$ cat config.mk
export PLATFORM = asap7
export DESIGN_NAME = fpadd_stage_buffer
export DESIGN_NICKNAME = d
export VERILOG_FILES = /design/src/rtl/fpadd_pkg.sv /design/src/rtl/fpadd_skid_slot.sv /design/src/rtl/fpadd_stage_buffer.sv
export SDC_FILE = /design/constraint.sdc
export NUM_CORES = 1
export LEC_CHECK = 0
export BUFFER_PORTS_ARGS = -buffer_cell BUFx2_ASAP7_75t_R
export CORE_ASPECT_RATIO = 0.5
export CORE_MARGIN = 1.2
export CORE_UTILIZATION = 36
export CORNER = TC
export DETAILED_ROUTE_END_ITERATION = 6
export MAX_ROUTING_LAYER = M5
export PLACE_DENSITY = 0.59
export REMOVE_ABC_BUFFERS = 1
export SYNTH_ARGS = -nofsm -noshare
export SYNTH_HDL_FRONTEND = slang
export SYNTH_SLANG_ARGS = --single-unit
$ cat constraint.sdc
# times in ps, capacitances in fF
create_clock -name clk -period 560 [get_ports clk]
set_input_delay 84 -clock clk [delete_from_list [all_inputs] [get_ports clk]]
set_output_delay 84 -clock clk [all_outputs]
set_load 5 [all_outputs]
$ cat src/rtl/fpadd_pkg.sv
// Shared definitions for the FP-adder stage buffers: default field widths, bundle
// packing offsets and the buffer occupancy state encoding.
package fpadd_pkg;

    localparam int DEF_EXP_W  = 8;
    localparam int DEF_MANT_W = 24;

    // Packed bundle layout, MSB to LSB: sign_a, exp_a, mant_a, sign_b, exp_b, mant_b, s
    localparam int BUNDLE_W = 2 * (1 + DEF_EXP_W + DEF_MANT_W) + 1;

    typedef enum logic [1:0] {
        ST_EMPTY = 2'd0,
        ST_ONE   = 2'd1,
        ST_FULL  = 2'd2
    } buf_state_t;

    function automatic int bundle_w(input int exp_w, input int mant_w);
        return 2 * (1 + exp_w + mant_w) + 1;
    endfunction

    function automatic int off_s();
        return 0;
    endfunction

    function automatic int off_mant_b();
        return 1;
    endfunction

    function automatic int off_exp_b(input int mant_w);
        return 1 + mant_w;
    endfunction

    function automatic int off_sign_b(input int exp_w, input int mant_w);
        return 1 + mant_w + exp_w;
    endfunction

    function automatic int off_mant_a(input int exp_w, input int mant_w);
        return 2 + mant_w + exp_w;
    endfunction

    function automatic int off_exp_a(input int exp_w, input int mant_w);
        return 2 + 2 * mant_w + exp_w;
    endfunction

    function automatic int off_sign_a(input int exp_w, input int mant_w);
        return 2 + 2 * mant_w + 2 * exp_w;
    endfunction

endpackage

$ cat src/rtl/fpadd_skid_slot.sv
// One bundle-wide storage slot: a valid bit plus a data register that only loads
// on a write enable. Clear has priority over load for the valid bit.
module fpadd_skid_slot
    import fpadd_pkg::*;
#(
    parameter int W = BUNDLE_W
) (
    input  logic         clk,
    input  logic         rst,
    input  logic         load,
    input  logic         clear,
    input  logic [W-1:0] d,
    output logic         valid,
    output logic [W-1:0] q
);

    logic         valid_reg;
    logic [W-1:0] data_reg;

    always_ff @(posedge clk or posedge rst) begin
        if (rst) begin
            valid_reg <= 1'b0;
        end else if (clear) begin
            valid_reg <= 1'b0;
        end else if (load) begin
            valid_reg <= 1'b1;
        end
    end

    // Data is left untouched on clear; occupancy is carried by the valid bit alone.
    always_ff @(posedge clk or posedge rst) begin
        if (rst) begin
            data_reg <= '0;
        end else if (load && !clear) begin
            data_reg <= d;
        end
    end

    assign valid = valid_reg;
    assign q     = data_reg;

endmodule

$ cat src/rtl/fpadd_stage_buffer.sv
// Elastic two-entry (main + skid) buffer for the aligned FP-adder operand bundle.
// Optional saturating stall counter is built when FPADD_BUF_STALL_CNT_EN is defined.
module fpadd_stage_buffer
    import fpadd_pkg::*;
#(
    parameter int EXP_W  = DEF_EXP_W,
    parameter int MANT_W = DEF_MANT_W
`ifdef FPADD_BUF_STALL_CNT_EN
    ,
    parameter int CNT_W  = 16
`endif
) (
    input  logic              clk,
    input  logic              rst,
    input  logic              flush,
    input  logic              in_valid,
    output logic              in_ready,
    input  logic              in_sign_a,
    input  logic              in_sign_b,
    input  logic [EXP_W-1:0]  in_exp_a,
    input  logic [EXP_W-1:0]  in_exp_b,
    input  logic [MANT_W-1:0] in_mant_a,
    input  logic [MANT_W-1:0] in_mant_b,
    input  logic              in_s,
    output logic              out_valid,
    input  logic              out_ready,
    output logic              out_sign_a,
    output logic              out_sign_b,
    output logic [EXP_W-1:0]  out_exp_a,
    output logic [EXP_W-1:0]  out_exp_b,
    output logic [MANT_W-1:0] out_mant_a,
    output logic [MANT_W-1:0] out_mant_b,
    output logic              out_s
`ifdef FPADD_BUF_STALL_CNT_EN
    ,
    output logic [CNT_W-1:0]  stall_count
`endif
);

    localparam int BW         = bundle_w(EXP_W, MANT_W);
    localparam int OFF_S      = off_s();
    localparam int OFF_MANT_B = off_mant_b();
    localparam int OFF_EXP_B  = off_exp_b(MANT_W);
    localparam int OFF_SIGN_B = off_sign_b(EXP_W, MANT_W);
    localparam int OFF_MANT_A = off_mant_a(EXP_W, MANT_W);
    localparam int OFF_EXP_A  = off_exp_a(EXP_W, MANT_W);
    localparam int OFF_SIGN_A = off_sign_a(EXP_W, MANT_W);

    // Slot 0 is main (drives the outputs), slot 1 is skid.
    localparam int MAIN = 0;
    localparam int SKID = 1;

    buf_state_t     state_reg;
    buf_state_t     state_next;

    logic [1:0]     slot_load;
    logic [1:0]     slot_clr;
    logic [1:0]     slot_valid;
    logic [BW-1:0]  slot_d [2];
    logic [BW-1:0]  slot_q [2];

    logic [BW-1:0]  in_bundle;
    logic           accept;
    logic           retire;

    assign in_bundle = {in_sign_a, in_exp_a, in_mant_a, in_sign_b, in_exp_b, in_mant_b, in_s};

    // in_ready depends only on the skid valid register, never on out_ready.
    assign in_ready  = ~slot_valid[SKID];
    assign out_valid = slot_valid[MAIN];
    assign accept    = in_valid & in_ready;
    assign retire    = out_valid & out_ready;

    genvar gi;
    generate
        for (gi = 0; gi < 2; gi++) begin : g_slot
            fpadd_skid_slot #(
                .W (BW)
            ) u_slot (
                .clk   (clk),
                .rst   (rst),
                .load  (slot_load[gi]),
                .clear (slot_clr[gi]),
                .d     (slot_d[gi]),
                .valid (slot_valid[gi]),
                .q     (slot_q[gi])
            );
        end
    endgenerate

    always_ff @(posedge clk or posedge rst) begin
        if (rst) begin
            state_reg <= ST_EMPTY;
        end else begin
            state_reg <= state_next;
        end
    end

    always_comb begin
        state_next     = state_reg;
        slot_load      = 2'b00;
        slot_clr       = 2'b00;
        slot_d[MAIN]   = in_bundle;
        slot_d[SKID]   = in_bundle;

        if (flush) begin
            // Flush overrides any same-cycle accept or retire.
            slot_clr   = 2'b11;
            state_next = ST_EMPTY;
        end else begin
            case (state_reg)
                ST_EMPTY: begin
                    if (accept) begin
                        slot_load[MAIN] = 1'b1;
                        state_next      = ST_ONE;
                    end
                end
                ST_ONE: begin
                    if (accept && retire) begin
                        slot_load[MAIN] = 1'b1;
                    end else if (accept) begin
                        slot_load[SKID] = 1'b1;
                        state_next      = ST_FULL;
                    end else if (retire) begin
                        slot_clr[MAIN]  = 1'b1;
                        state_next      = ST_EMPTY;
                    end
                end
                ST_FULL: begin
                    if (retire) begin
                        slot_d[MAIN]    = slot_q[SKID];
                        slot_load[MAIN] = 1'b1;
                        slot_clr[SKID]  = 1'b1;
                        state_next      = ST_ONE;
                    end
                end
                default: begin
                    slot_clr   = 2'b11;
                    state_next = ST_EMPTY;
                end
            endcase
        end
    end

    assign out_s      = slot_q[MAIN][OFF_S];
    assign out_mant_b = slot_q[MAIN][OFF_MANT_B +: MANT_W];
    assign out_exp_b  = slot_q[MAIN][OFF_EXP_B +: EXP_W];
    assign out_sign_b = slot_q[MAIN][OFF_SIGN_B];
    assign out_mant_a = slot_q[MAIN][OFF_MANT_A +: MANT_W];
    assign out_exp_a  = slot_q[MAIN][OFF_EXP_A +: EXP_W];
    assign out_sign_a = slot_q[MAIN][OFF_SIGN_A];

`ifdef FPADD_BUF_STALL_CNT_EN
    logic [CNT_W-1:0] stall_count_reg;

    always_ff @(posedge clk or posedge rst) begin
        if (rst) begin
            stall_count_reg <= '0;
        end else if (flush) begin
            stall_count_reg <= '0;
        end else if (in_valid && !in_ready && (stall_count_reg != {CNT_W{1'b1}})) begin
            stall_count_reg <= stall_count_reg + 1'b1;
        end
    end

    assign stall_count = stall_count_reg;
`endif

endmodule

==> results.cfg, run 1 <==
[route]
wire_per_inst_um = 2.10
wl_um = 2030
first_iter_violations = 180
first_pass_iters = 4
drtAntennaViolNets = 0
via_count = 6548
via_per_inst = 6.76
drc_errors = 0

[floorplan]
ios = 141
die_h_um = 13.9
initial_utilization_pct = 37.4
die_w_um = 25.3
dieArea_sq_um = 351
coreArea_sq_um = 253
fp-row-count = 41

[critical_path]
start_kind = register
worstPathRequired_ps = 614
path_cells = NAND2x1 > OR3x1 > OR2x2 > BUFx10 > BUFx24 > NAND2x1 > OA21x2
endpoint_kind = register
crit_type = reg2reg
crit_path_max_incr_delay_ps = 75
crit_path_max_fanout = 94
cp_common_cell = NAND2x1
slowest_stage = DFFASRHQNx1
path_buf_inv = 2
rrSetupSlack_ps = 160
crit_arrival_ps = 454
critical-path-top-delay-family = simple AND/OR/NAND/NOR gates

[hold_path]
min_path_type = in2reg

[synth]
synth_common_cells = DFFASRHQNx1 (138), NAND2x1 (137), INVx1 (71), OA21x2 (70), OA211x2 (68)
synth_top_area_share_pct = 55.4
syn_avg_cell_area_sq_um = 0.154
seq_area_frac_synth_pct = 55.4
async_flop_share_pct = 100
ys_ff_latch = 138
syn_area_sq_um = 94.5
yosysWarnings = 1
ys_types = 24
yosysMostFrequentCell = DFFASRHQNx1
yosys.area.top_type = DFFASRHQNx1
synth_ff_type = DFFASRHQNx1
synthCells = 615
synth_area_leaders = DFFASRHQNx1 (55%), NAND2x1 (13%), OA211x2 (8.4%), OA21x2 (7.6%), AO21x1 (4.4%)

[clocking]
htree_num_levels = 4
clock-sinks = 138
cts.repair.resized = 0
cts-root-buf = BUFx8
postCtsSetupBuffers = 0
insertion_delay_ps = 79
cts_buffer_depth = 2
cts_buffers = 17
hold_buffers = 0
cts_tree = built
clkTransAtPathRegs_ps = 12

[final_layout]
nNetsFinal = 945
fin_util_pct = 46.6
antenna_cells = 0
layout-drive-gt1-share_pct = 38.8
largest_register_ffs = 134
syn_to_final_growth_pct = 24.7
nFillCells = 1329
stdcell_area_sq_um = 118

[sta]
worst_pin_slew_ps = 268
setup_ws_ps = 160
setup_viol = 0
finClkSkew_ps = 7.82
rsz0062_at_grt = no
tns_ps = 0
slew_headroom_pct = 16.1
finalCritPeriodShare_pct = 71.4
hold_violations = 0
drv_slew = 0
fin_crit_ps = 400
fmax_mhz = 2500

[power]
p_leak_nw = 84.3
ir_drop_mv = 3.49
total_power_mw = 1.43
power_density_nw_per_um2 = 12100

[placement]
dp_hpwl_um = 1270
placed_area_sq_um = 110
dp_slack_ps = 178
routabilityCongestion = 0.547
io_buffers = 140

[grt]
first_global_vias = 6370
grt_start_max_net_pins = 135
gr-usage-all-layers_pct = 9.36
grt_pass1_wl_um = 3240
overflow = 0

[outcome]
run_status = completed

[job]
cap_violations = 0
==> per-layer routing <==
layer	routed length [um]	track usage [%]	vias to the layer above
M7	0	-	-
M6	0	-	0
M5	146	3.70	0
M4	134	2.69	129
M3	1000	14.2	320
M2	750	14.8	3690
M1	-	-	2409
==> through the flow <==
stage	hold WS (ps)	std cells
2_1_floorplan	71.3	708
3_3_place_gp	70.0	935
3_5_place_dp	69.9	935
4_1_cts	20.7	967
5_1_grt	20.0	968
6_report	23.9	968
==> area by class of cell <==
type	count	area, sq um	area share (%)
Sequential cell	138	52.3	44.4
Multi-Input combinational cell	359	34.9	29.6
Timing Repair Buffer	146	11.4	9.70
Clock buffer	29	7.22	6.13
Tie cell	138	6.04	5.12
Inverter	73	3.30	2.80
Tap cell	82	2.39	2.03
Clock inverter	3	0.233	0.198
==> worst paths after layout <==
path | start | endpoint | depth (start not counted)
worst min register to register | g_slot[0].u_slot.q[29] | g_slot[0].u_slot.q[29] | 2
max in group asynchronous | rst | g_slot[0].u_slot.q[38] | 3
worst min-delay path | flush | g_slot[1].u_slot.valid | 2
min in group asynchronous | rst | g_slot[0].u_slot.q[16] | 2
worst max-delay path | g_slot[1].u_slot.valid | g_slot[1].u_slot.q[48] | 7
worst max register to register | g_slot[1].u_slot.valid | g_slot[1].u_slot.q[48] | 7
==> kinds of logic after synthesis <==
family,Yosys count,synth area share (%)
flip-flops,138,55.4
AND/OR/NAND/NOR,149,13.9
other,1,0.0463
buffers and inverters,117,7.64
AO/OA/AOI/OAI,210,23.0
==> where the power goes <==
group	leakage (nW)	internal (mW)	switching, mW
sequential	24.8	0.479	0.0811
clock	11.3	0.267	0.129
combinational	48.2	0.219	0.251
total	84.3	0.965	0.461
==> cell usage in the layout (no fill, tap or decap), drive strengths merged <==
cell type / n
AND2: 2
AND3: 2
AND4: 2
AND5: 1
AO21: 69
AOI21: 1
BUF: 175
DFFASRHQN: 138
INV: 76
NAND2: 137
OA21: 70
OA211: 68
OAI21: 2
OR2: 1
OR3: 2
OR4: 2
TIEHI: 138
(Power assumes the default switching activity.)
==> run 2: changes to the inputs <==
--- a/config.mk
+++ b/config.mk
@@ -12,7 +12,7 @@
 export CORNER = TC
 export DETAILED_ROUTE_END_ITERATION = 6
 export MAX_ROUTING_LAYER = M5
-export PLACE_DENSITY = 0.59
+export PLACE_DENSITY = 0.61
 export REMOVE_ABC_BUFFERS = 1
 export SYNTH_ARGS = -nofsm -noshare
 export SYNTH_HDL_FRONTEND = slang
==> constraint.sdc (replaced) <==
# times in ps, capacitances in fF
create_clock -name clk -period 323 [get_ports clk]
set_input_delay 48.45 -clock clk [delete_from_list [all_inputs] [get_ports clk]]
set_output_delay 48.45 -clock clk [all_outputs]
set_load 5 [all_outputs]
==> run 2 against run 1 <==
  * The run now ends with negative setup slack unresolved
  * Die area did not move
  * Wire length rose by 2.1%
  * Worst hold slack got worse by 17 ps
  * Final cell count rose by 8.4%
  * Clock-buffer cell count rose by 1
  * Via count rose by 6.2%
  * Final area rose by 5.9%
  * Global-route usage rose by 0.23 points
  * Sequential cell count did not move
  * First-iteration DRC count fell by 3.3%
  * Critical path depth fell by 1
  * Largest power group unchanged
==> results.cfg, run 2 (synthesized netlist as in run 1, its figures left out) <==
[critical_path]
critPathLaunch = state_reg[1]
worstReg2RegEnd = g_slot[1].u_slot.q[49]
crit_arrival_ps = 385
rr_worst_depth = 6
endpoint = g_slot[1].u_slot.q[49]
endpoint_kind = register
start_kind = register
rrSetupSlack_ps = -5
worstPathRequired_ps = 379
crit_type = reg2reg
r2r_start = state_reg[1]
crit_path_max_fanout = 62

[clocking]
cts_buffers = 17
cts-root-buf = BUFx8
htree_num_levels = 4
insertion_delay_ps = 82
cts_buffer_depth = 2
clkTransAtPathRegs_ps = 12
cts_tree = built
clock-sinks = 138

[route]
highest_layer = M5
first_iter_violations = 174
drc_errors = 0
wire_per_inst_um = 1.98
m3_wirelength_um = 1060
first_pass_iters = 3
via_count = 6957
via_per_inst = 6.63
wl_m4_um = 111
drt-m2-wl_um = 762
wl_um = 2070
drtAntennaViolNets = 0

[grt]
grt_pass1_wl_um = 3330
first_global_vias = 6676
gr-usage-all-layers_pct = 9.58
overflow = 0
grt_start_max_net_pins = 63

[power]
power_density_nw_per_um2 = 20100
p_leak_nw = 93.4
ir_drop_mv = 6.49
total_power_mw = 2.51

[final_layout]
syn_to_final_growth_pct = 32.0
layout-drive-gt1-share_pct = 44.0
mostFrequentLayoutCell = BUFx2
final_cell_mix = BUFx2 (213), DFFASRHQNx1 (138), TIEHIx1 (138), NAND2x1 (137)
nNetsFinal = 1026
largest_register_ffs = 134
stdcell_area_sq_um = 125
antenna_cells = 0

[sta]
drv_slew = 0
finalCritPeriodShare_pct = 102
rsz0062_at_grt = no
slew_headroom_pct = 54.5
setup_viol = 13
finClkSkew_ps = 13.8
worst_pin_slew_ps = 146
fin_crit_ps = 328
hold_violations = 0
fmax_mhz = 3050
setup_ws_ps = -5.16

[hold_path]
hold_depth = 3
min_path_type = in2reg

[floorplan]
initial_utilization_pct = 37.4
die_w_um = 25.3
coreArea_sq_um = 253
die_h_um = 13.9
ios = 141
dieArea_sq_um = 351
fp-row-count = 41

[job]
cap_violations = 0

[placement]
dp_hpwl_um = 1370
placed_area_sq_um = 112
dp_slack_ps = 30.4
io_buffers = 140
routabilityCongestion = 0.563

[outcome]
violations = negative setup slack
run_status = finished with violations
[run 2: final cells by class]
type / instances / area (sq um)
clock inverter: 2 / 0.175
sequential: 138 / 52.3
timing repair buffer: 227 / 18.2
fill: 1297 / 128
multi-input combinational: 359 / 34.9
tap: 82 / 2.39
tie: 138 / 6.04
clock buffer: 30 / 7.42
inverter: 73 / 3.30
[run 2: worst max-delay path, stage by stage, from the launching register on]
cell and delay (ps):
DFFASRHQNx1 71, INVx2 21, OR3x1 37, OR2x2 36
BUFx24 34, NAND2x1 31, OA21x2 26
[run 2: timing repair]
item                                   in CTS  in global routing
setup buffers                               0                  1
hold buffers                               69                  1
endpoints found under the hold margin     107                  1
setup endpoints to repair                   0                  4
gates resized for setup                     0                  0
[run 2: routing by layer]
layer / vias to the layer above / global-route usage, %
M7: - / -
M6: 0 / -
M5: 0 / 3.79
M4: 141 / 1.80
M3: 356 / 15.2
M2: 3889 / 15.3
M1: 2571 / -
[run 2: worst min-delay path by stage]
| stage | to | slack, ps | start |
|---|---|---|---|
| 6_report | g_slot[1].u_slot.q[21] | 7 | in_mant_b[20] |
| 2_1_floorplan | g_slot[1].u_slot.valid | 43 | flush |
| 5_1_grt | g_slot[1].u_slot.q[21] | 4 | in_mant_b[20] |
| 4_1_cts | g_slot[1].u_slot.valid | 2 | flush |
| 3_5_place_dp | g_slot[0].u_slot.q[45] | 70 | g_slot[0].u_slot.q[45] |
| 3_3_place_gp | g_slot[0].u_slot.q[50] | 70 | g_slot[0].u_slot.q[50] |
[run 2: stage by stage]
stage / std cells / util (%) / hold WS (ps) / setup TNS [ps]
3_3_place_gp: 946 / 44.3 / 69.7 / 0
3_5_place_dp: 946 / 44.3 / 69.7 / 0
2_1_floorplan: 708 / - / 43.1 / -47598
5_1_grt: 1049 / 49.3 / 3.92 / 0
4_1_cts: 1047 / 49.3 / 1.92 / 0
6_report: 1049 / 49.3 / 7.01 / -39.1
[run 2: power breakdown]
group	internal (mW)	leakage, nW	switching, mW
Sequential	0.830	24.8	0.142
Clock	0.476	11.6	0.225
Combinational	0.394	57.1	0.442
Total	1.70	93.4	0.809
==> run 3: changes to the inputs <==
--- a/config.mk
+++ b/config.mk
@@ -5,6 +5,7 @@
 export SDC_FILE = /design/constraint.sdc
 export NUM_CORES = 1
 export LEC_CHECK = 0
+export ABC_AREA = 1
 export BUFFER_PORTS_ARGS = -buffer_cell BUFx2_ASAP7_75t_R
 export CORE_ASPECT_RATIO = 0.5
 export CORE_MARGIN = 1.2
@@ -14,6 +15,7 @@
 export MAX_ROUTING_LAYER = M5
 export PLACE_DENSITY = 0.61
 export REMOVE_ABC_BUFFERS = 1
+export SKIP_LAST_GASP = 1
 export SYNTH_ARGS = -nofsm -noshare
 export SYNTH_HDL_FRONTEND = slang
 export SYNTH_SLANG_ARGS = --single-unit
==> run 3 against run 2 <==
  * The run now ends clean
  * First-iteration DRC count down 28%
  * Final cell count rose by 15%
  * Global-route usage fell by 0.57 points
  * Clock-buffer cell count is 1 higher
  * Fmax rose by 5.3%
  * Clock power is 4.3% higher
  * Wire length up 5.0%
  * Sequential cell count did not move
  * Critical path depth grew 1
  * Register-to-register slack better by 17 ps
  * Power grew 16%
  * Largest power group is now combinational cells
==> results.cfg, run 3 <==
[final_layout]
antenna_cells = 0
largest_register_ffs = 134
layout-drive-gt1-share_pct = 33.8
final_cell_mix = BUFx2 (208), NOR2x1 (139), DFFASRHQNx1 (138), TIEHIx1 (138), NAND2x1 (107)
mostFrequentLayoutCell = BUFx2
multi_input_area_sq_um = 48.8
nFillCells = 1479
regArea_sq_um = 52.3
nNetsFinal = 1172
syn_to_final_growth_pct = 26.5

[floorplan]
fp-row-count = 45
coreArea_sq_um = 300
ios = 141
initial_utilization_pct = 36.7
die_w_um = 27.1
die_h_um = 14.8
dieArea_sq_um = 401

[critical_path]
start_kind = register
slowest_stage = DFFASRHQNx1
crit_path_max_fanout = 53
path_cells = NOR2x2 > BUFx3 > NAND3x2 > BUFx10 > AND2x2 > OAI21x1 > NAND2x1
worstPathRequired_ps = 380
crit_path_max_incr_delay_ps = 84
crit_arrival_ps = 368
crit_type = reg2reg
endpoint_kind = register

[grt]
grt_pass1_wl_um = 3550
grt_util_m3_pct = 14.3
m4_usage_pct = 1.63
busiest_layer = M3
first_global_vias = 7173
gr-usage-all-layers_pct = 9.02
grt_use_m2_pct = 14.3
overflow = 0
grt_start_max_net_pins = 68

[sta]
drv_slew = 0
fmax_mhz = 3210
finalCritPeriodShare_pct = 96.5
finClkSkew_ps = 8.42
hold_violations = 0
rsz0062_at_grt = no
worst_pin_slew_ps = 163
fin_crit_ps = 312
fin_hold_ws_ps = 7.25
slew_headroom_pct = 49.0
setup_viol = 0

[synth]
ys_types = 26
synth_ff_type = DFFASRHQNx1
synth_top_area_share_pct = 47.5
yosys.area.top_type = DFFASRHQNx1
synth_common_cells = NOR2x1 (139), DFFASRHQNx1 (138), NAND2x1 (107), INVx1 (72), OAI21x1 (69)
synthCells = 760
ys_ff_latch = 138
synth_area_leaders = DFFASRHQNx1 (47%), NOR2x1 (11%), NAND2x1 (8.5%), OAI21x1 (7.3%), AND2x2 (5.3%)
seq_area_frac_synth_pct = 47.5
async_flop_share_pct = 100
syn_avg_cell_area_sq_um = 0.145
yosysWarnings = 1
yosysMostFrequentCell = NOR2x1
syn_area_sq_um = 110

[power]
p_leak_nw = 94.1
power_density_nw_per_um2 = 20900
total_power_mw = 2.91
ir_drop_mv = 5.37

[clocking]
clock-sinks = 138
cts_tree = built
cts_buffers = 17
cts-root-buf = BUFx8
clkTransAtPathRegs_ps = 12
htree_num_levels = 4
cts_buffer_depth = 2
insertion_delay_ps = 80
cts.repair.resized = 0

[route]
first_iter_violations = 126
drc_errors = 0
via_count = 7347
drtAntennaViolNets = 0
first_pass_iters = 3
wl_um = 2180
via_per_inst = 6.11
wire_per_inst_um = 1.81

[outcome]
run_status = completed

[placement]
routabilityCongestion = 0.593
io_buffers = 140
dp_hpwl_um = 1520

[job]
cap_violations = 0

[hold_path]
min_path_type = in2reg
[run 3: changes by cell type after synthesis, sizes merged, moves of 3 or more]
cell and change:
AND2 +65, OAI21 +67, INV +4, OA211 -68, OA21 -69, NAND2 +9, NAND3 +3, NOR2 +140
[run 3: power breakdown]
part / leakage (nW) / internal [mW] / switching [mW]
combinational: 58.3 / 0.464 / 0.699
sequential: 23.6 / 0.863 / 0.151
clock: 12.2 / 0.506 / 0.225
total: 94.1 / 1.83 / 1.08
[run 3: cell type report]
| class | count | area share, % |
|---|---|---|
| Tie cell | 138 | 4.33 |
| Timing Repair Buffer | 228 | 12.9 |
| Sequential cell | 138 | 37.6 |
| Clock buffer | 31 | 5.67 |
| Multi-Input combinational cell | 500 | 35.0 |
| Clock inverter | 1 | 0.0628 |
| Tap cell | 90 | 1.88 |
| Inverter | 77 | 2.54 |
[run 3: per-layer routing]
layer	vias up	routed length, um
M2	4027	812
M6	0	0
M7	-	0
M4	153	105
M5	0	166
M3	310	1090
M1	2857	-
[run 3: repair_timing]
| action | in CTS | in global routing |
|---|---|---|
| hold endpoints to repair | 89 | 0 |
| setup buffers | 0 | 0 |
| hold buffers | 68 | 0 |
[run 3: worst paths after layout]
path | startpoint | to | cells past startpoint | slack [ps]
worst max-delay path | g_slot[0].u_slot.valid | g_slot[0].u_slot.q[22] | 7 | 11
worst min-delay path | in_mant_b[3] | g_slot[1].u_slot.q[4] | 3 | 7
worst max register to register | g_slot[0].u_slot.valid | g_slot[0].u_slot.q[22] | 7 | 11
worst min register to register | g_slot[1].u_slot.valid | g_slot[1].u_slot.valid | 1 | 64
max in group asynchronous | rst | g_slot[1].u_slot.q[22] | 4 | 199
min in group asynchronous | rst | g_slot[1].u_slot.q[7] | 3 | 11
[run 3: kinds of logic (layout without fill, tap and decap cells)]
group | after synthesis | count (layout) | synth area share [%]
flip-flops | 138 | 138 | 47.5
other | 1 | 138 | 0.0397
buffers and inverters | 121 | 337 | 8.19
AO/OA/AOI/OAI | 141 | 141 | 13.2
AND/OR/NAND/NOR | 359 | 359 | 31.1
[run 3: through the flow]
stage                     worst slack, ps  instances  utilization, %  TNS (ps)  cell area (sq um)
after floorplan                      -521        853               -    -52505                111
after global placement               25.3       1103            42.1         0                126
after detailed placement             21.6       1103            42.1         0                126
after CTS                            17.6       1203            46.5         0                139
after global routing                 2.93       1203            46.5         0                139
final                                11.4       1203            46.5         0                139
[run 3: worst max-delay path, delay by kind of cell (launching register included)]
| kind | cells | cell delay (ps) |
|---|---|---|
| AO/OA/AOI/OAI | 1 | 11 |
| AND/OR/NAND/NOR | 4 | 98 |
| buffers and inverters | 2 | 67 |
| flip-flops | 1 | 84 |
